**src/rtl/uart_pkg.sv**
```systemverilog
// uart_pkg: shared UART FSM state encoding and CLKS_PER_BIT derivation used by the transmitter and receiver
package uart_pkg;
  typedef enum logic [1:0] {IDLE = 2'd0, START = 2'd1, DATA = 2'd2, STOP = 2'd3} uart_state_e;
  function automatic int clks_per_bit(input int clock_freq_hz, input int baud_rate);
    return clock_freq_hz / baud_rate;
  endfunction
endpackage

```
**src/rtl/uart_tx_if.sv**
```systemverilog
// uart_tx_if: producer-to-transmitter bundle; master drives DIN/DIN_VALID, slave drives DIN_READY/TX/BUSY/LEVEL
interface uart_tx_if #(
  parameter int FIFO_DEPTH = 4
);
  logic [7:0] DIN;
  logic DIN_VALID;
  logic DIN_READY;
  logic TX;
  logic BUSY;
  logic [$clog2(FIFO_DEPTH):0] LEVEL;
  modport master (output DIN, DIN_VALID, input DIN_READY, TX, BUSY, LEVEL);
  modport slave (input DIN, DIN_VALID, output DIN_READY, TX, BUSY, LEVEL);
endinterface

```
**src/rtl/uart_tx_fifo.sv**
```systemverilog
// uart_tx_fifo: register-based synchronous byte FIFO; clk/rst, push_i+din_i in, pop_i+dout_o out, full_o/empty_o/level_o status
module uart_tx_fifo #(
  parameter int DEPTH = 4
) (
  input  logic                   clk,
  input  logic                   rst,
  input  logic                   push_i,
  input  logic [7:0]             din_i,
  input  logic                   pop_i,
  output logic [7:0]             dout_o,
  output logic                   full_o,
  output logic                   empty_o,
  output logic [$clog2(DEPTH):0] level_o
);
  localparam int AW = $clog2(DEPTH);
  if (DEPTH < 2 || (DEPTH & (DEPTH - 1)) != 0) begin : g_depth_chk
    $error("uart_tx_fifo: DEPTH must be a power of two and at least 2");
  end
  logic [7:0] mem_q [DEPTH];
  logic [AW-1:0] wr_q, rd_q;
  logic [AW:0] level_q;
  logic push, pop;
  assign full_o = level_q == (AW+1)'(DEPTH);
  assign empty_o = level_q == '0;
  assign push = push_i && !full_o;
  assign pop = pop_i && !empty_o;
  assign dout_o = mem_q[rd_q];
  assign level_o = level_q;
  always_ff @(posedge clk) begin
    if (rst) begin
      wr_q <= '0;
      rd_q <= '0;
      level_q <= '0;
    end else begin
      if (push) begin
        mem_q[wr_q] <= din_i;
        wr_q <= wr_q + 1'b1;
      end
      if (pop) rd_q <= rd_q + 1'b1;
      level_q <= level_q + (AW+1)'(push) - (AW+1)'(pop);
    end
  end
endmodule

```
**src/rtl/uart_tx.sv**
```systemverilog
// uart_tx: 8N1 UART transmitter with byte FIFO; CLK/RST plain, bus.slave carries DIN/DIN_VALID in and DIN_READY/TX/BUSY/LEVEL out
module uart_tx
  import uart_pkg::*;
#(
  parameter int BAUD_RATE = 9600,
  parameter int CLOCK_FREQ_HZ = 12000000,
  parameter int FIFO_DEPTH = 4
) (
  input logic      CLK,
  input logic      RST,
  uart_tx_if.slave bus
);
  localparam int CLKS_PER_BIT = clks_per_bit(CLOCK_FREQ_HZ, BAUD_RATE);
  localparam int BW = $clog2(CLKS_PER_BIT);
  localparam int LW = $clog2(FIFO_DEPTH) + 1;
  if (CLKS_PER_BIT < 2) begin : g_cpb_chk
    $error("uart_tx: CLKS_PER_BIT must be at least 2");
  end
  uart_state_e state_q, state_d;
  logic [BW-1:0] baud_q, baud_d;
  logic [2:0] bit_q, bit_d;
  logic [7:0] shift_q, shift_d, head;
  logic tx_q, tx_d, pop, full, empty, strobe;
  logic [LW-1:0] level;
  uart_tx_fifo #(.DEPTH(FIFO_DEPTH)) u_fifo (
    .clk    (CLK),
    .rst    (RST),
    .push_i (bus.DIN_VALID),
    .din_i  (bus.DIN),
    .pop_i  (pop),
    .dout_o (head),
    .full_o (full),
    .empty_o(empty),
    .level_o(level)
  );
  assign strobe = baud_q == BW'(CLKS_PER_BIT - 1);
  always_comb begin
    state_d = state_q;
    baud_d = strobe ? '0 : baud_q + 1'b1;
    bit_d = bit_q;
    shift_d = shift_q;
    pop = 1'b0;
    case (state_q)
      IDLE: begin
        baud_d = '0;
        if (!empty) begin
          pop = 1'b1;
          shift_d = head;
          bit_d = '0;
          state_d = START;
        end
      end
      START: state_d = strobe ? DATA : START;
      DATA: if (strobe) begin
        shift_d = {1'b0, shift_q[7:1]};
        bit_d = bit_q + 3'd1;
        state_d = bit_q == 3'd7 ? STOP : DATA;
      end
      STOP: if (strobe) begin
        pop = !empty;
        shift_d = empty ? shift_q : head;
        bit_d = '0;
        state_d = empty ? IDLE : START;
      end
    endcase
    tx_d = state_d == START ? 1'b0 : state_d == DATA ? shift_d[0] : 1'b1;
  end
  always_ff @(posedge CLK) begin
    if (RST) begin
      state_q <= IDLE;
      baud_q <= '0;
      bit_q <= '0;
      shift_q <= '0;
      tx_q <= 1'b1;
    end else begin
      state_q <= state_d;
      baud_q <= baud_d;
      bit_q <= bit_d;
      shift_q <= shift_d;
      tx_q <= tx_d;
    end
  end
  assign bus.DIN_READY = !full;
  assign bus.TX = tx_q;
  assign bus.BUSY = state_q != IDLE || level != '0;
  assign bus.LEVEL = level;
endmodule

```
**src/flat_wrapper.sv**
```systemverilog
// flat-port wrapper written by rule: the top's interface ports become plain ports
module uart_tx_flat import uart_pkg::*;
#(
  parameter int BAUD_RATE = 9600,
  parameter int CLOCK_FREQ_HZ = 12000000,
  parameter int FIFO_DEPTH = 4
)
  (CLK, RST, bus_DIN, bus_DIN_VALID, bus_DIN_READY, bus_TX, bus_BUSY, bus_LEVEL);
  uart_tx_if #(.FIFO_DEPTH(FIFO_DEPTH)) bus_i ();
  input logic CLK;
  input logic RST;
  input wire logic [$bits(bus_i.DIN)-1:0] bus_DIN;
  input wire logic [$bits(bus_i.DIN_VALID)-1:0] bus_DIN_VALID;
  output wire logic [$bits(bus_i.DIN_READY)-1:0] bus_DIN_READY;
  output wire logic [$bits(bus_i.TX)-1:0] bus_TX;
  output wire logic [$bits(bus_i.BUSY)-1:0] bus_BUSY;
  output wire logic [$bits(bus_i.LEVEL)-1:0] bus_LEVEL;
  assign bus_i.DIN = bus_DIN;
  assign bus_i.DIN_VALID = bus_DIN_VALID;
  assign bus_DIN_READY = bus_i.DIN_READY;
  assign bus_TX = bus_i.TX;
  assign bus_BUSY = bus_i.BUSY;
  assign bus_LEVEL = bus_i.LEVEL;
  uart_tx #(.BAUD_RATE(BAUD_RATE), .CLOCK_FREQ_HZ(CLOCK_FREQ_HZ), .FIFO_DEPTH(FIFO_DEPTH)) u_core (.CLK(CLK), .RST(RST), .bus(bus_i));
endmodule
```
**config.mk**
```make
export PLATFORM = ihp-sg13g2
export DESIGN_NAME = uart_tx_flat
export DESIGN_NICKNAME = d
export VERILOG_FILES = /design/src/rtl/uart_pkg.sv /design/src/rtl/uart_tx_if.sv /design/src/rtl/uart_tx_fifo.sv /design/src/rtl/uart_tx.sv /design/src/flat_wrapper.sv
export SDC_FILE = /design/constraint.sdc
export NUM_CORES = 1
export LEC_CHECK = 0
export ABC_AREA = 0
export BUFFER_PORTS_ARGS = -buffer_cell sg13g2_buf_2
export CAP_MARGIN = 25
export CORE_MARGIN = 24
export CORE_UTILIZATION = 50
export DETAILED_ROUTE_END_ITERATION = 8
export PLACE_DENSITY = 0.71
export SETUP_SLACK_MARGIN = 0.1
export SYNTH_ARGS = -nofsm -noshare
export SYNTH_HDL_FRONTEND = slang
export SYNTH_HIERARCHICAL = 1
export SYNTH_SLANG_ARGS = --single-unit
```
**constraint.sdc**
```tcl
create_clock -name CLK -period 1.5 [get_ports CLK]
set_input_delay 0 -clock CLK [delete_from_list [all_inputs] [get_ports CLK]]
set_output_delay 0 -clock CLK [all_outputs]
set_load 0.02 [all_outputs]
```
**ihp-sg13g2_excerpts/config.mk**
```make
# From ihp-sg13g2/config.mk (excerpt)
# The design's config.mk overrides what is set with ?=.
export DONT_USE_CELLS += \
sg13g2_lgcp_1 \
sg13g2_sighold \
sg13g2_slgcp_1 \
sg13g2_dfrbp_2
export IO_PLACER_V ?= Metal2
export IO_PLACER_H ?= Metal3
export CORE_MARGIN ?= 17.5
export PLACE_DENSITY ?= 0.65
export MIN_ROUTING_LAYER    ?= Metal2
export MAX_ROUTING_LAYER    ?= Metal5
```
**ihp-sg13g2_excerpts/tech.lef**
```lef
# From ihp-sg13g2/lef/sg13g2_tech.lef (excerpt)
LAYER Metal2
  TYPE ROUTING ;
  DIRECTION VERTICAL ;
  PITCH 0.48 ;
  WIDTH 0.20 ;
END Metal2
LAYER Metal3
  TYPE ROUTING ;
  DIRECTION HORIZONTAL ;
  PITCH 0.42 ;
  WIDTH 0.20 ;
END Metal3
LAYER Metal4
  TYPE ROUTING ;
  DIRECTION VERTICAL ;
  PITCH 0.48 ;
  WIDTH 0.20 ;
END Metal4
LAYER Metal5
  TYPE ROUTING ;
  DIRECTION HORIZONTAL ;
  PITCH 0.42 ;
  WIDTH 0.20 ;
END Metal5
# From ihp-sg13g2/lef/sg13g2_stdcell.lef (excerpt)
SITE CoreSite
  CLASS CORE ;
  SIZE 0.48 BY 3.78 ;
END CoreSite
```
**ihp-sg13g2_excerpts/setRC.tcl**
```tcl
# From ihp-sg13g2/setRC.tcl (excerpt)
# kohm/um and pF/um, for estimates until the routed wires are extracted.
set_layer_rc -layer Metal2 -resistance 2.53519E-03 -capacitance 1.69121E-04
set_layer_rc -layer Metal3 -resistance 1.54329E-03 -capacitance 1.82832E-04
set_layer_rc -layer Metal4 -resistance 6.31424E-04 -capacitance 1.66454E-04
set_layer_rc -layer Metal5 -resistance 6.84051E-04 -capacitance 8.57431E-05
set_wire_rc -signal -resistance 2.07259E-03 -capacitance 1.73072E-04
set_wire_rc -clock -resistance 2.48603E-03 -capacitance 1.44812E-04
```
**ihp-sg13g2_excerpts/cells.lib**
```liberty
/* Parts of the Liberty data used for synthesis and timing (excerpt, values as in the source).
   Cells: for some kinds of gate, the type with the most instances after synthesis of the first run.
   It also covers part of the worst setup path after synthesis of the first run. Some of that path's
   arcs have their delay table, in full. Everything else is left out. */
/* ihp-sg13g2/lib/sg13g2_stdcell_typ_1p20V_25C.lib */
library (sg13g2_stdcell_typ_1p20V_25C) {
  delay_model : table_lookup;
  capacitive_load_unit (1,pf);
  leakage_power_unit : "1pW";
  time_unit : "1ns";
  voltage_unit : "1V";
  nom_temperature : 25;
  nom_voltage : 1.2;
  operating_conditions (sg13g2_stdcell_typ_1p20V_25C) {
    process : 1;
    temperature : 25;
    voltage : 1.2;
  }
  lu_table_template (TIMING_DELAY_7x7ds1) {
    variable_1 : input_net_transition;
    variable_2 : total_output_net_capacitance;
  }
  cell (sg13g2_dfrbpq_1) {
    area : 48.9888;
    cell_leakage_power : 510.516;
    pin (Q) {
      direction : "output";
      function : "IQ";
      max_capacitance : 0.3;
      timing () {
        related_pin : "CLK";
        timing_sense : non_unate;
        timing_type : rising_edge;
        cell_rise (TIMING_DELAY_7x7ds1) {
          index_1 ("0.0186, 0.0966, 0.174, 0.3294, 0.6408, 1.263, 2.5074");
          index_2 ("0.001, 0.0234, 0.039, 0.0648, 0.108, 0.18, 0.3");
          values ( \
            "0.156312, 0.221556, 0.264872, 0.336742, 0.456284, 0.655461, 0.98727", \
            "0.193883, 0.259702, 0.303134, 0.374646, 0.494267, 0.693571, 1.02603", \
            "0.219552, 0.28525, 0.328671, 0.400172, 0.519756, 0.718981, 1.05283", \
            "0.258003, 0.323679, 0.367198, 0.438686, 0.558207, 0.75734, 1.0894", \
            "0.313349, 0.378983, 0.422406, 0.494019, 0.613563, 0.812697, 1.14462", \
            "0.389671, 0.455303, 0.498808, 0.570266, 0.689911, 0.889149, 1.22102", \
            "0.492522, 0.55849, 0.601935, 0.673454, 0.793027, 0.992345, 1.32417" \
          );
        }
      }
    }
    pin (CLK) {
      direction : "input";
      capacitance : 0.00276968;
    }
    pin (D) {
      direction : "input";
      capacitance : 0.00141962;
    }
    pin (RESET_B) {
      direction : "input";
      capacitance : 0.00508666;
    }
    ff (IQ,IQN) {
      clear : "RESET_B'";
      clocked_on : "CLK";
      next_state : "D";
    }
  }
  cell (sg13g2_inv_1) {
    area : 5.4432;
    pin (Y) {
      direction : "output";
      function : "!(A)";
      max_capacitance : 0.3;
      timing () {
        related_pin : "A";
        timing_sense : negative_unate;
        timing_type : combinational;
        cell_fall (TIMING_DELAY_7x7ds1) {
          index_1 ("0.0186, 0.0966, 0.174, 0.3294, 0.6408, 1.263, 2.5074");
          index_2 ("0.001, 0.0234, 0.039, 0.0648, 0.108, 0.18, 0.3");
          values ( \
            "0.0198838, 0.0721482, 0.106608, 0.163526, 0.258838, 0.417664, 0.68239", \
            "0.0396842, 0.11785, 0.155482, 0.21366, 0.309006, 0.467732, 0.732414", \
            "0.0504068, 0.151895, 0.196172, 0.259858, 0.357974, 0.517016, 0.781368", \
            "0.0639681, 0.20284, 0.259958, 0.33725, 0.447722, 0.613551, 0.87889", \
            "0.0825663, 0.278092, 0.355484, 0.457674, 0.59548, 0.788178, 1.07181", \
            "0.10692, 0.382434, 0.493138, 0.633677, 0.820791, 1.06594, 1.40599", \
            "0.138582, 0.518518, 0.678865, 0.883179, 1.1421, 1.4823, 1.92415" \
          );
        }
      }
    }
    pin (A) {
      direction : "input";
      capacitance : 0.00286745;
    }
  }
  cell (sg13g2_mux2_1) {
    area : 18.144;
    cell_leakage_power : 246.339;
    pin (X) {
      direction : "output";
      function : "(!S*A0)+(S*A1)";
      max_capacitance : 0.3;
    }
    pin (A0) {
      direction : "input";
      capacitance : 0.00278055;
    }
    pin (A1) {
      direction : "input";
      capacitance : 0.00288461;
    }
    pin (S) {
      direction : "input";
      capacitance : 0.00505031;
    }
  }
  cell (sg13g2_nand3_1) {
    area : 9.072;
    cell_leakage_power : 87.1848;
    pin (Y) {
      direction : "output";
      function : "!(A*B*C)";
      max_capacitance : 0.3;
    }
    pin (A) {
      direction : "input";
      capacitance : 0.00287977;
    }
    pin (B) {
      direction : "input";
      capacitance : 0.00300949;
    }
    pin (C) {
      direction : "input";
      capacitance : 0.00297917;
    }
  }
  cell (sg13g2_nor2_1) {
    area : 7.2576;
    cell_leakage_power : 82.9235;
    pin (Y) {
      direction : "output";
      function : "!(A+B)";
      max_capacitance : 0.3;
    }
    pin (A) {
      direction : "input";
      capacitance : 0.00304068;
    }
    pin (B) {
      direction : "input";
      capacitance : 0.00291906;
    }
  }
  cell (sg13g2_nor3_1) {
    area : 9.072;
    pin (Y) {
      direction : "output";
      function : "!(A+B+C)";
      max_capacitance : 0.3;
      timing () {
        related_pin : "C";
        timing_sense : negative_unate;
        timing_type : combinational;
        cell_rise (TIMING_DELAY_7x7ds1) {
          index_1 ("0.0186, 0.0966, 0.174, 0.3294, 0.6408, 1.263, 2.5074");
          index_2 ("0.001, 0.0234, 0.039, 0.0648, 0.108, 0.18, 0.3");
          values ( \
            "0.05497, 0.255903, 0.392517, 0.618077, 0.995398, 1.62475, 2.67217", \
            "0.079928, 0.28532, 0.42247, 0.648649, 1.02742, 1.6559, 2.70405", \
            "0.0963977, 0.315647, 0.452484, 0.678887, 1.0568, 1.68655, 2.73439", \
            "0.11943, 0.375461, 0.516709, 0.74326, 1.12112, 1.75048, 2.79877", \
            "0.152682, 0.473243, 0.633798, 0.873176, 1.25466, 1.88333, 2.93113", \
            "0.200094, 0.611651, 0.809913, 1.09075, 1.50509, 2.14683, 3.19143", \
            "0.268871, 0.802406, 1.05985, 1.41127, 1.91209, 2.6306, 3.7215" \
          );
        }
      }
    }
    pin (A) {
      direction : "input";
      capacitance : 0.00301098;
    }
    pin (B) {
      direction : "input";
      capacitance : 0.00302226;
    }
    pin (C) {
      direction : "input";
      capacitance : 0.00289876;
    }
  }
}
```
---- Cells and area after synthesis of the first run, for the excerpt's cell types ----
instances and area
  cell                           count  area (um2)
  dfrbpq_1                       66     3,233.3
  mux2_1                         33     598.8
  nor2_1                         31     225.0
  nand3_1                        28     254.0
  nor3_1                         12     108.9
  inv_1                          9      49.0
  types not in the excerpt (31)  130    1,627.4
  all cells                      309    6,096.3

---- Worst setup path after synthesis of the first run, arc by arc ----
No wires, ideal clock.
launch
  kind .................................... reg2reg
  clock arrival at the launching flip-flop .. 0.0000 ns
arc by arc
  cell      arc       transitions   input slew (ns)  fanout  load (pF)  cell delay (ns)
  dfrbpq_1  CLK to Q  rise to rise  0.0000           4       0.0140     0.1853
  and2_2    A to X    rise to rise  0.0672           5       0.0142     0.1274
  nand4_1   D to Y    rise to fall  0.0484           5       0.0199     0.2441
  nor3_1    C to Y    fall to rise  0.2484           2       0.0065     0.1658
  nor2_1    B to Y    rise to fall  0.1520           1       0.0028     0.0590
  nor2_1    B to Y    fall to rise  0.0438           6       0.0186     0.1504
  inv_1     A to Y    rise to fall  0.1718           5       0.0145     0.1110
  and3_1    B to X    fall to fall  0.0795           4       0.0113     0.1213
  a221oi_1  A2 to Y   fall to rise  0.0480           1       0.0023     0.1416
  nor2b_1   B_N to Y  rise to rise  0.0995           1       0.0014     0.1086
end of the path
  arrival ................................. 1.4144 ns
  required time ........................... 1.3799 ns
  path slack .............................. -0.0345 ns

==> reports/metrics.sh, run 1 <==
CLOCK_TREE_FROM_TRITONCTS='built'
CLOCK-SKEW-FINAL_PS=4.36
CRITICAL_PATH_ARRIVAL_PS=1540
POWER_PER_CELL_AREA_mW_PER_MM2=625
MAXIMUM_VDD_DROP_uV=5750
TIGHTEST_SLEW_PS=490
ROUTED-VIA-COUNT=2542
FLOORPLAN.DIE.WIDTH_UM=158
TAPCELLCOUNT=0
TIMING.CRITICAL_PATH.SLOWEST_CELL_DELAY_PS=200
FIRST_PASS_ITERATION_COUNT_OF_THE_DETAILED_ROUTER=4
FAILED_CHECKS='max-fanout violations'
TOTAL_BUFFERS_AND_INVERTERS_TRAVERSED_BY_THE_CRITICAL_PATH=1
CRITPATHTOPFAMILY='simple AND/OR/NAND/NOR gates'
DETAIL_ROUTE.WIRELENGTH_MM=9.61
AREA_GROWTH_SYN_TO_LAYOUT_PCT=22.7
FIN_HOLD_WS_PS=248
SYNTH_WARNINGS=5
ROUTED-WL-METAL4_UM=287
YOSYS.AREA.TOP_TYPE='dfrbpq_1'
MAXSLEWVIOLCOUNT=0
CLK-INSERTION-DELAY-LATE_PS=330
SYNTHESIS.AREA_MM2=0.00610
ROUTED_VIA_DENSITY=5.69
INITIAL_UTILIZATION_PCT=52.2
SYNTH.DISTINCT_CELLS=37
CTS_BUFFERS=17
SETUP_CP_TYPE='register to register'
TRACK_USAGE_PCT=5.54
VIAS_IN_THE_FIRST_GLOBAL_ROUTE=2656
WORST-PATH-MAX-FANOUT=4
WORST_SLEW_MARGIN_REL_PCT=80.5
GRT_REMAINING_OVERFLOW=0
DIODES=0
CRITPATHSLOWESTCELL='dfrbpq_2'
GRT_PASS1_WL_MM=16.1
SYNTH_TOP_AREA_SHARE_PCT=53.0
CTS.HTREE.LEVELS=4
NUM_ROWS=28
DR_WL_METAL3_MM=4.19
POST_ROUTE_CELLS_DRIVE_ABOVE_1_SHARE_PCT=13.2
NETS=446
TIMING.CRITICAL_PATH.CELLS='and2_2 > nand4_1 > nor3_2 > nor2_2 > nor2_2 > inv_2 > and3_1 > a221oi_1 > nor2b_1'
NETLIST_INSTANCES=309
FLOORPLAN.IO_PINS=17
MOST_USED_FLIP_FLOP_CELL_AFTER_SYNTHESIS='dfrbpq_1'
DIE_HEIGHT_UM=158
DRT-WIRELENGTH-PER-CELL_UM=21.5
ACHIEVABLE-FREQUENCY_GHz=0.753
RUN_STATUS='finished, violations left'
CRIT_PATH_FREQUENT_CELL='nor2_2'
FANOUT_VIOLATIONS=1
CRIT_PATH_START_KIND='register'
WORST-ENDPOINT-REQUIRED_PS=1710
CORE_REGION_AREA_MM2=0.0117
GLOBALPLACE.CONGESTION=0.474
FINALSETUPVIOLCOUNT=0
GRT_MAX_DEGREE=17
FIN_CRIT_PERIOD_PS=1330
SETUP-TNS-FINAL_PS=0
TOP_AREA_CELLS_IN_THE_SYNTHESIZED_NETLIST='dfrbpq_1, mux2_1, mux4_1, nand3_1, nor2_1'
PLACE.DETAILED.HPWL_MM=7.05
RSZ0062_AT_GRT='yes'
PORT_BUFFERS=16
ANTENNA_LEFT=0
ROUTE.DETAILED.DRC=0
YOSYS-TOP-CELLS-COUNT='dfrbpq_1, mux2_1, nor2_1, nand3_1, o21ai_1'
CRIT_PATH_END_KIND='register'
NUMBER_OF_ANTENNA_VIOLATIONS_AT_THE_FIRST_CHECK_IN_GLOBAL_ROUTING=0
CLK_PIN_SLEW_PS=30
STATIC-LEAKAGE-POWER_nW=304
TRITONCTS_NUM_SINKS=66
MIN_PATH_TYPE='input pin to register'
CTSLONGESTPATHBUFFERS=2
SYNTHMOSTINSTANTIATEDCELL='dfrbpq_1'
TIMING.FINAL.HOLD_VIOLATIONS=0
FLOORPLAN.DIE_AREA_MM2=0.0251
DRTITER0DRC=161
SYNTH_SEQUENTIAL_AREA_RATIO_PCT=53.0
POST-ROUTE-PERIOD-UTIL_PCT=88.6
CTS.ROOT.BUFFER_CELL='buf_4'
TIMING.MAX_CAP.VIOLATIONS=0
SYNTHESIS.AREA_PER_INSTANCE_UM2=19.7
WL_METAL2_MM=5.14
POSTSYNTHREGISTERBITS=66
per-stage QoR:
step           total power, mW  setup WS (ps)  area (um2)  instances  util (%)
6_report                  4.68            172        7480        447      64.0
5_1_grt                   4.86           66.3        7480        447      64.0
4_1_cts                   4.70            106        7380        441      63.2
3_5_place_dp              3.33           80.8        6740        398      57.7
3_3_place_gp              3.31            118        6740        398      57.7
2_1_floorplan             3.20           93.7        6580        373         -
path summary, 6_finish.rpt:
kind         cells past startpoint  slack (ps)                             endpoint                           start
max                              9         170  u_core/u_fifo/level_o[1]$_SDFF_PP0_     u_core/baud_q[6]$_SDFF_PP0_
min reg2reg                      2         300       u_core/shift_q[7]$_SDFFE_PP0P_  u_core/shift_q[7]$_SDFFE_PP0P_
min                              3         250  u_core/u_fifo/mem_q[1][2]$_DFFE_PP_                      bus_DIN[2]
max reg2reg                      9         170  u_core/u_fifo/level_o[1]$_SDFF_PP0_     u_core/baud_q[6]$_SDFF_PP0_
where the power goes:
part	switching, mW	internal [mW]	total (mW)
logic	0.205	0.271	0.477
clock network	0.515	0.831	1.35
registers	0.102	2.75	2.86
total	0.822	3.86	4.68
routing by layer:
layer / vias up / share of wire (%) / global-route usage (%)
Metal1: 1358 / - / -
Metal2: 1130 / 53 / 13.9
Metal3: 54 / 44 / 8.81
Metal4: 0 / 3.0 / 0
Metal5: - / 0 / 0
repair_timing:
item,CTS,global route
pin swaps,1,6
gates resized for setup,0,11
setup buffers,2,6
setup endpoints to repair,2,13
hold buffers,10,0
endpoints found under the hold margin,36,0
sequential cells by signal, indices dropped and copies added, names as in the netlist, named ones only:
register	cells
u_core/state_q	2
u_core/u_fifo/mem_q	32
u_core/bit_q	3
u_core/bus.TX	1
u_core/baud_q	11
u_core/u_fifo/level_o	3
u_core/shift_q	8
u_core/u_fifo/wr_q	2
u_core/u_fifo/rd_q	2
worst min-delay path: cells and delay by family:
| family | cells | cell delay (ps) |
|---|---|---|
| buffers and inverters | 2 | 430 |
| multiplexers | 1 | 90 |
final cells by class:
class	instances	area, um2
fillers	579	4210
flip-flops and latches	66	3240
multi-input cells	218	2700
repair buffers	57	539
tie cells	66	479
clock buffers	17	392
clock inverters	14	76.2
inverters	9	50.8
cells in the final DEF (no fill, tap or decap), types with 2 or more instances in the layout:
cell and count:
dfrbpq_2 4, mux2_1 33, and4_1 3, a21oi_2 2, dlygate4sd3_1 10, buf_2 19, nand3b_1 3, dfrbpq_1 62
or3_1 2, buf_8 16, nor3_2 2, xnor2_1 6, nand2_1 12, nand2b_1 5, nor2b_2 2, nor2_2 6
nor4_2 3, nor2b_1 7, mux4_1 8, or2_1 4, nand3_1 28, and2_1 4, nor3_1 11, a22oi_1 2
o21ai_1 15, a21oi_1 7, nor4_1 3, nor2_1 28, a221oi_1 6, and3_1 3, tiehi 66, buf_1 28
xor2_1 8, inv_1 22
cell families after synthesis:
kind of cell    share of synthesized area (%)
xor+xnor                                 3.33
simple gates                             19.9
buf+inv                                  3.30
other cells                             0.238
compound gates                           5.36
flops                                    53.0
mux                                      14.8
Power figures use the tool's default switching activity.
==> inputs of run 2 (changes only) <==
- CELL_PAD_IN_SITES_DETAIL_PLACEMENT: not set -> 1
- CELL_PAD_IN_SITES_GLOBAL_PLACEMENT: not set -> 2
- CORE_MARGIN: 24 -> 22
- CORE_UTILIZATION: 50 -> 39
- PLACE_DENSITY: 0.71 -> 0.76
==> run 2 against run 1 <==
Effect of this change: the run still ends with max-fanout violations unresolved; non-clock buffer count is 16 higher; register-to-register slack is essentially flat; hold slack got worse by 3.1 ps; wire length grew 14%; sequential power is essentially flat; clock power barely moved; total power rose by 0.60%; final cell count grew 3.6%; sequential cell count stayed put; clock-buffer cell count unchanged; via count increased by 0.83%; core utilization down 14 points; critical endpoint unchanged; largest cell class unchanged; largest power group unchanged; highest routed layer unchanged.
==> reports/metrics.sh, run 2 (synthesis results as in run 1) <==
RUN_STATUS='finished, violations left'  # unchanged
FAILED_CHECKS='max-fanout violations'  # unchanged
DRT-WIRELENGTH-PER-CELL_UM=23.7  # was 21.5 um
WORST_SLEW_MARGIN_REL_PCT=78.6  # was 80.5%
FLOORPLAN.IO_PINS=17  # unchanged
ANTENNA_LEFT=0  # unchanged
CRIT_PATH_START_KIND='register'  # unchanged
TIMING.REG2REG.WORST_PATH_DEPTH=9  # unchanged
REG_TOP3='u_core/u_fifo/mem_q x32, u_core/baud_q x11, u_core/shift_q x8'  # unchanged
INTERNAL_POWER_mW=3.86  # about the same
CTS.ROOT.BUFFER_CELL='buf_4'  # unchanged
POST-ROUTE-PERIOD-UTIL_PCT=88.9  # was 88.6%
SEQPWRFRAC_PCT=60.5  # was 61.0%
STDCELL_AREA_MM2=0.00760  # was 0.00748 mm2
MULTI_INPUT_COMB_AREA_MM2=0.00269  # was 0.00270 mm2
FINAL_CELL_MIX='tiehi, dfrbpq_1, buf_1'  # was tiehi, dfrbpq_1, mux2_1
SWITCHING_SHARE_PCT=17.9  # was 17.6%
GRT_MAX_DEGREE=17  # unchanged
POST_ROUTE_CELLS_DRIVE_ABOVE_1_SHARE_PCT=13.2  # about the same
SETUP_SLACK_PS=167  # was 172 ps
WHS_PATH_DEPTH=3  # unchanged
WORST-ENDPOINT-REQUIRED_PS=1720  # was 1710 ps
FIN_CRIT_PERIOD_PS=1330  # about the same
DETAILED_PLACE.AREA_MM2=0.00681  # was 0.00674 mm2
SETUP-TNS-FINAL_PS=0  # unchanged
NUMBER_OF_FLIP_FLOPS_UNDER_THE_LARGEST_REGISTER_NAME=32  # unchanged
TIMING.FINAL.HOLD_VIOLATIONS=0  # unchanged
TRACK_USAGE_PCT=5.50  # was 5.54%
CLOCK_TREE_FROM_TRITONCTS='built'  # unchanged
PORT_BUFFERS=16  # unchanged
NUM_ROWS=32  # was 28
INITIAL_UTILIZATION_PCT=40.4  # was 52.2%
NUMBER_OF_ANTENNA_VIOLATIONS_AT_THE_FIRST_CHECK_IN_GLOBAL_ROUTING=0  # unchanged
CLK-INSERTION-DELAY-LATE_PS=330  # about the same
VIAS_IN_THE_FIRST_GLOBAL_ROUTE=2836  # was 2656
TIGHTEST_SLEW_PS=536  # was 490 ps
SETUP_CP_TYPE='register to register'  # unchanged
PLACE.DETAILED.HPWL_MM=7.96  # was 7.05 mm
DP_WORST_SETUP_SLACK_PS=45.3  # was 80.8 ps
CTSLONGESTPATHBUFFERS=2  # unchanged
DIODES=0  # unchanged
STATIC-LEAKAGE-POWER_nW=463  # was 304 nW
FLOORPLAN.DIE.WIDTH_UM=169  # was 158 um
MIN_PATH_TYPE='input pin to register'  # unchanged
ROUTED_VIA_DENSITY=5.54  # was 5.69
P_COMB_SHARE_PCT=10.6  # was 10.2%
CLK_PIN_SLEW_PS=30  # about the same
DRTITER0DRC=93  # was 161
POSTLAYOUTCOREUTIL_PCT=50.4  # was 64.0%
SWITCHINGPOWER_mW=0.843  # was 0.822 mW
ACHIEVABLE-FREQUENCY_GHz=0.750  # was 0.753 GHz
DETAIL_ROUTE.WIRELENGTH_MM=11.0  # was 9.61 mm
ROUTE.DETAILED.DRC=0  # unchanged
LARGEST-REGISTER='u_core/u_fifo/mem_q'  # unchanged
GRT_PASS1_WL_MM=17.8  # was 16.1 mm
WORST-PATH-MAX-FANOUT=4  # unchanged
FANOUT_VIOLATIONS=1  # unchanged
LAYOUT.CELLS.MOST_COMMON='tiehi'  # unchanged
MAXIMUM_VDD_DROP_uV=9950  # was 5750 uV
CRIT_PATH_END_KIND='register'  # unchanged
TRITONCTS_NUM_SINKS=66  # unchanged
POWER_FRAC_CLOCK_PCT=28.9  # was 28.8%
FILLCELLCOUNT=1012  # was 579
NETS=462  # was 446
RSZ0062_AT_GRT='yes'  # unchanged
CTS_BUFFERS=17  # unchanged
ROUTED-VIA-COUNT=2563  # was 2542
POWER_PER_CELL_AREA_mW_PER_MM2=619  # was 625 mW/mm2
FIN_HOLD_WS_PS=245  # was 248 ps
MAXSLEWVIOLCOUNT=0  # unchanged
FINALSETUPVIOLCOUNT=0  # unchanged
AREA_GROWTH_SYN_TO_LAYOUT_PCT=24.7  # was 22.7%
DIE_HEIGHT_UM=169  # was 158 um
GLOBALPLACE.CONGESTION=0.477  # was 0.474
CORE_REGION_AREA_MM2=0.0151  # was 0.0117 mm2
CLOCK-SKEW-FINAL_PS=4.86  # was 4.36 ps
FIRST_PASS_ITERATION_COUNT_OF_THE_DETAILED_ROUTER=4  # unchanged
CTS.HTREE.LEVELS=4  # unchanged
TIMING.MAX_CAP.VIOLATIONS=0  # unchanged
TAPCELLCOUNT=0  # unchanged
CRITICAL_PATH_ARRIVAL_PS=1550  # was 1540 ps
FLOORPLAN.DIE_AREA_MM2=0.0286  # was 0.0251 mm2
GRT_REMAINING_OVERFLOW=0  # unchanged
LAYOUT.AREA.SEQ_MM2=0.00324  # about the same
REG2REG_SETUP_SLACK_PS=170  # about the same
run 2: what timing repair did:
item | in CTS | in global routing
hold endpoints to repair | 34 | 0
hold buffers | 10 | 0
setup buffers | 2 | 15
pin swaps | 3 | 9
setup endpoints to repair | 3 | 15
resized for setup | 0 | 10
run 2: final timing paths:
check	start	endpoint
worst min register to register	u_core/shift_q[7]$_SDFFE_PP0P_	u_core/shift_q[7]$_SDFFE_PP0P_
worst max-delay path	u_core/baud_q[6]$_SDFF_PP0_	u_core/u_fifo/level_o[1]$_SDFF_PP0_
worst min-delay path	bus_DIN[0]	u_core/u_fifo/mem_q[3][0]$_DFFE_PP_
worst max register to register	u_core/baud_q[6]$_SDFF_PP0_	u_core/u_fifo/level_o[1]$_SDFF_PP0_
run 2: metrics by stage:
step,power [mW],cells
finish,4.71,463
global route,4.89,463
CTS,4.74,448
detailed placement,3.34,405
global placement,3.33,405
floorplan,3.20,373
run 2: area by class of cell:
| class | instances | area share, % |
|---|---|---|
| flip-flops and latches | 66 | 42.7 |
| multi-input cells | 218 | 35.4 |
| repair buffers | 73 | 8.85 |
| tie cells | 66 | 6.30 |
| clock buffers | 17 | 5.15 |
| clock inverters | 14 | 1.00 |
| inverters | 9 | 0.668 |
run 2: worst max-delay path: stages, from the launching register on:
cell      delay, ps
dfrbpq_1        200
and2_2          120
nand4_1         140
nor3_2          150
nor2_2           50
nor2_2           90
inv_2            50
and3_2          110
a221oi_1        170
nor2b_1         120
run 2: per-layer routing:
metal / up-vias / routed length (um) / share of wire, % / GRT usage, %
Metal5: - / 0 / 0 / 0
Metal1: 1389 / - / - / -
Metal4: 0 / 31 / 0.28 / 0
Metal2: 1168 / 6070 / 55 / 13.6
Metal3: 6 / 4880 / 44 / 8.98
run 2: power groups by stage:
stage               clock (mW)  combinational, mW  sequential, mW
finish                    1.36              0.497            2.85
global placement             0              0.459            2.87
floorplan                    0              0.354            2.85
global route              1.47              0.552            2.87
detailed placement           0              0.470            2.87
CTS                       1.40              0.492            2.85
==> inputs of run 3 (changes only) <==
- CTS_BUF_LIST: not set -> sg13g2_buf_8 sg13g2_buf_16
- MAX_ROUTING_LAYER: not set -> Metal4
==> run 3 against run 2 <==
Effect of this change: the flow still finishes with violations (max-fanout violations); total power is 20% higher; final cell count stayed put; wire length is 2.1% higher; combinational power hardly changed; global-route usage is 2.2 points higher; worst setup slack worse by 13 ps; first-iteration DRC count is 2.2% higher; register-to-register slack hardly changed; sequential power hardly changed; core utilization is 2.3 points higher; critical path depth stayed put; clock power is 68% higher.
==> reports/metrics.sh, run 3 (synthesis results as in run 1) <==
DETAILED_PLACE.AREA_MM2=0.00681  # unchanged
NUM_ROWS=32  # unchanged
FAILED_CHECKS='max-fanout violations'  # unchanged
GRT.BUSIEST_LAYER='Metal2'  # unchanged
CORE_REGION_AREA_MM2=0.0151  # unchanged
GRT_REMAINING_OVERFLOW=0  # unchanged
PORT_BUFFERS=16  # unchanged
MAXIMUM_VDD_DROP_uV=13800  # was 9950 uV
ACHIEVABLE-FREQUENCY_GHz=0.743  # was 0.750 GHz
VIAS_IN_THE_FIRST_GLOBAL_ROUTE=2873  # was 2836
NUMBER_OF_ANTENNA_VIOLATIONS_AT_THE_FIRST_CHECK_IN_GLOBAL_ROUTING=0  # unchanged
HOLD_PATH.STARTPOINT='bus_DIN_VALID'  # was bus_DIN[0]
GRT.METAL2_USAGE_PCT=13.8  # was 13.6%
FLOORPLAN.DIE_AREA_MM2=0.0286  # unchanged
TAPCELLCOUNT=0  # unchanged
WORST_SLEW_MARGIN_REL_PCT=78.1  # was 78.6%
CTS.ROOT.BUFFER_CELL='buf_8'  # was buf_4
USE_METAL3_PCT=8.91  # was 8.98%
POST_ROUTE_CELLS_DRIVE_ABOVE_1_SHARE_PCT=13.4  # was 13.2%
FIRST_PASS_ITERATION_COUNT_OF_THE_DETAILED_ROUTER=4  # unchanged
FINAL_CELL_MIX='tiehi, dfrbpq_1, buf_1'  # unchanged
ROUTED-VIA-COUNT=2619  # was 2563
CLK-INSERTION-DELAY-LATE_PS=290  # was 330 ps
CLOCK_TREE_FROM_TRITONCTS='built'  # unchanged
CRIT_PATH_FREQUENT_CELL='nor2_2'  # unchanged
REG2REG_FROM='u_core/baud_q[7]$_SDFF_PP0_'  # was u_core/baud_q[6]$_SDFF_PP0_
ROUTED_VIA_DENSITY=5.66  # was 5.54
FINALSETUPVIOLCOUNT=0  # unchanged
STATIC-LEAKAGE-POWER_nW=453  # was 463 nW
MAXSLEWVIOLCOUNT=0  # unchanged
CTS_BUFFERS=17  # unchanged
LARGEST-REGISTER='u_core/u_fifo/mem_q'  # unchanged
STDCELL_AREA_MM2=0.00795  # was 0.00760 mm2
NETS=462  # unchanged
ANTENNA_LEFT=0  # unchanged
DRT-WIRELENGTH-PER-CELL_UM=24.2  # was 23.7 um
TRITONCTS_NUM_SINKS=66  # unchanged
TIMING.FINAL.HOLD_VIOLATIONS=0  # unchanged
SETUP_CP_TYPE='register to register'  # unchanged
DIODES=0  # unchanged
CTSLONGESTPATHBUFFERS=2  # unchanged
REG2REG_SETUP_SLACK_PS=150  # was 170 ps
FLOORPLAN.DIE.WIDTH_UM=169  # unchanged
WORST-PATH-MAX-FANOUT=4  # unchanged
REG_TOP3='u_core/u_fifo/mem_q x32, u_core/baud_q x11, u_core/shift_q x8'  # unchanged
CRITPATHTOPFAMILY='simple AND/OR/NAND/NOR gates'  # unchanged
GRT_PASS1_WL_MM=18.0  # was 17.8 mm
MIN_PATH_TYPE='input pin to register'  # unchanged
SETUP_SLACK_PS=154  # was 167 ps
TRACK_USAGE_PCT=7.70  # was 5.50%
CLK_PIN_SLEW_PS=30  # about the same
CRIT_PATH_START_KIND='register'  # unchanged
CTS.HTREE.LEVELS=4  # unchanged
PLACE.DETAILED.HPWL_MM=7.96  # unchanged
GRT_MAX_DEGREE=17  # unchanged
DETAIL_ROUTE.WIRELENGTH_MM=11.2  # was 11.0 mm
NUMBER_OF_FLIP_FLOPS_UNDER_THE_LARGEST_REGISTER_NAME=32  # unchanged
CRITICAL_PATH_ARRIVAL_PS=1500  # was 1550 ps
CLOCK-SKEW-FINAL_PS=5.55  # was 4.86 ps
FANOUT_VIOLATIONS=1  # unchanged
POST-ROUTE-PERIOD-UTIL_PCT=89.8  # was 88.9%
RUN_STATUS='finished, violations left'  # unchanged
GROUTE.LAYER.METAL4.USAGE_PCT=0  # unchanged
WORST-ENDPOINT-REQUIRED_PS=1660  # was 1720 ps
LAYOUT.CELLS.MOST_COMMON='tiehi'  # unchanged
GLOBALPLACE.CONGESTION=0.587  # was 0.477
DIE_HEIGHT_UM=169  # unchanged
WHS_PATH_DEPTH=4  # was 3
SETUP-TNS-FINAL_PS=0  # unchanged
DESIGN_POWER_TOTAL_mW=5.63  # was 4.71 mW
TIMING.REG2REG.WORST_PATH_DEPTH=9  # unchanged
FIN_CRIT_PERIOD_PS=1350  # was 1330 ps
TOTAL_BUFFERS_AND_INVERTERS_TRAVERSED_BY_THE_CRITICAL_PATH=1  # unchanged
CRITICAL_PATH.REG2REG.ENDPOINT='u_core/u_fifo/level_o[0]$_SDFF_PP0_'  # was u_core/u_fifo/level_o[1]$_SDFF_PP0_
FLOORPLAN.IO_PINS=17  # unchanged
POWER_PER_CELL_AREA_mW_PER_MM2=707  # was 619 mW/mm2
RSZ0062_AT_GRT='yes'  # unchanged
ROUTE.DETAILED.DRC=0  # unchanged
CRIT_PATH_END_KIND='register'  # unchanged
AREA_GROWTH_SYN_TO_LAYOUT_PCT=30.5  # was 24.7%
TIGHTEST_SLEW_PS=548  # was 536 ps
TIMING.MAX_CAP.VIOLATIONS=0  # unchanged
TIMING.CRITICAL_PATH.SLOWEST_CELL_DELAY_PS=190  # was 200 ps
CRITPATHSLOWESTCELL='dfrbpq_2'  # was dfrbpq_1
WORSTHOLDENDPOINT='u_core/u_fifo/level_o[0]$_SDFF_PP0_'  # was u_core/u_fifo/mem_q[3][0]$_DFFE_PP_
DP_WORST_SETUP_SLACK_PS=45.3  # unchanged
TIMING.CRITICAL_PATH.CELLS='nor2b_2 > nand4_1 > nor3_2 > nor2_2 > nor2_2 > buf_1 > o21ai_1 > or3_2 > a21oi_1'  # was and2_2 > nand4_1 > nor3_2 > nor2_2 > nor2_2 > inv_2 > and3_2 > a221oi_1 > nor2b_1
DRTITER0DRC=95  # was 93
INITIAL_UTILIZATION_PCT=40.4  # unchanged
FILLCELLCOUNT=975  # was 1012
==> run 3: cell count changes in the layout (fill, tap and decap cells not counted), sizes merged <==
cell,before,now
buf,80,81
dlygate4sd3,10,9
==> run 3: area by class of cell <==
cell class	instances	area, um2	share of cell area (%)
clock buffers	17	749	9.42
clock inverters	14	76.2	0.958
tie cells	66	479	6.02
inverters	9	50.8	0.639
multi-input cells	218	2690	33.8
flip-flops and latches	66	3250	40.8
repair buffers	73	664	8.35
==> run 3: how the worst max path moves through the flow <==
| stage | startpoint | endpoint | slack [ps] | cells past startpoint |
|---|---|---|---|---|
| finish | u_core/baud_q[7]$_SDFF_PP0_ | u_core/u_fifo/level_o[0]$_SDFF_PP0_ | 150 | 9 |
| CTS | u_core/baud_q[7]$_SDFF_PP0_ | u_core/u_fifo/level_o[1]$_SDFF_PP0_ | 130 | 9 |
| floorplan | u_core/baud_q[7]$_SDFF_PP0_ | u_core/u_fifo/level_o[1]$_SDFF_PP0_ | 90 | 9 |
| global placement | u_core/baud_q[7]$_SDFF_PP0_ | u_core/u_fifo/level_o[1]$_SDFF_PP0_ | 130 | 9 |
| global route | u_core/baud_q[7]$_SDFF_PP0_ | u_core/u_fifo/level_o[1]$_SDFF_PP0_ | 9 | 9 |
| detailed placement | u_core/baud_q[8]$_SDFF_PP0_ | u_core/u_fifo/level_o[1]$_SDFF_PP0_ | 50 | 9 |
==> run 3: worst register-to-register path, stage delays in order, from the launching register on <==
cell	delay [ps]
dfrbpq_2	190
nor2b_2	120
nand4_1	160
nor3_2	150
nor2_2	50
nor2_2	90
buf_1	130
o21ai_1	80
or3_2	160
a21oi_1	80
==> run 3: report_power, final <==
group,internal (mW),switching (mW)
registers,2.76,0.0950
clock network,1.62,0.657
logic,0.277,0.220
==> run 3: stage by stage <==
| stage | cells | utilization, % | hold slack (ps) |
|---|---|---|---|
| 2_1_floorplan | 373 | - | 129 |
| 3_3_place_gp | 405 | 45.1 | 217 |
| 3_5_place_dp | 405 | 45.1 | 220 |
| 4_1_cts | 447 | 51.6 | 40.8 |
| 5_1_grt | 463 | 52.7 | 58.3 |
| 6_report | 463 | 52.7 | 48.7 |
==> run 3: layer usage <==
metal	wire [um]	up-vias
Metal5	0	-
Metal1	-	1391
Metal3	4830	21
Metal4	120	0
Metal2	6260	1207
==> run 3: timing repair <==
action,4_1_cts,5_1_grt
gates resized for setup,0,11
gates cloned,0,0
hold endpoints to repair,33,0
setup buffers,2,16
pin swaps,3,7
hold buffers,9,0
setup endpoints to repair,3,12
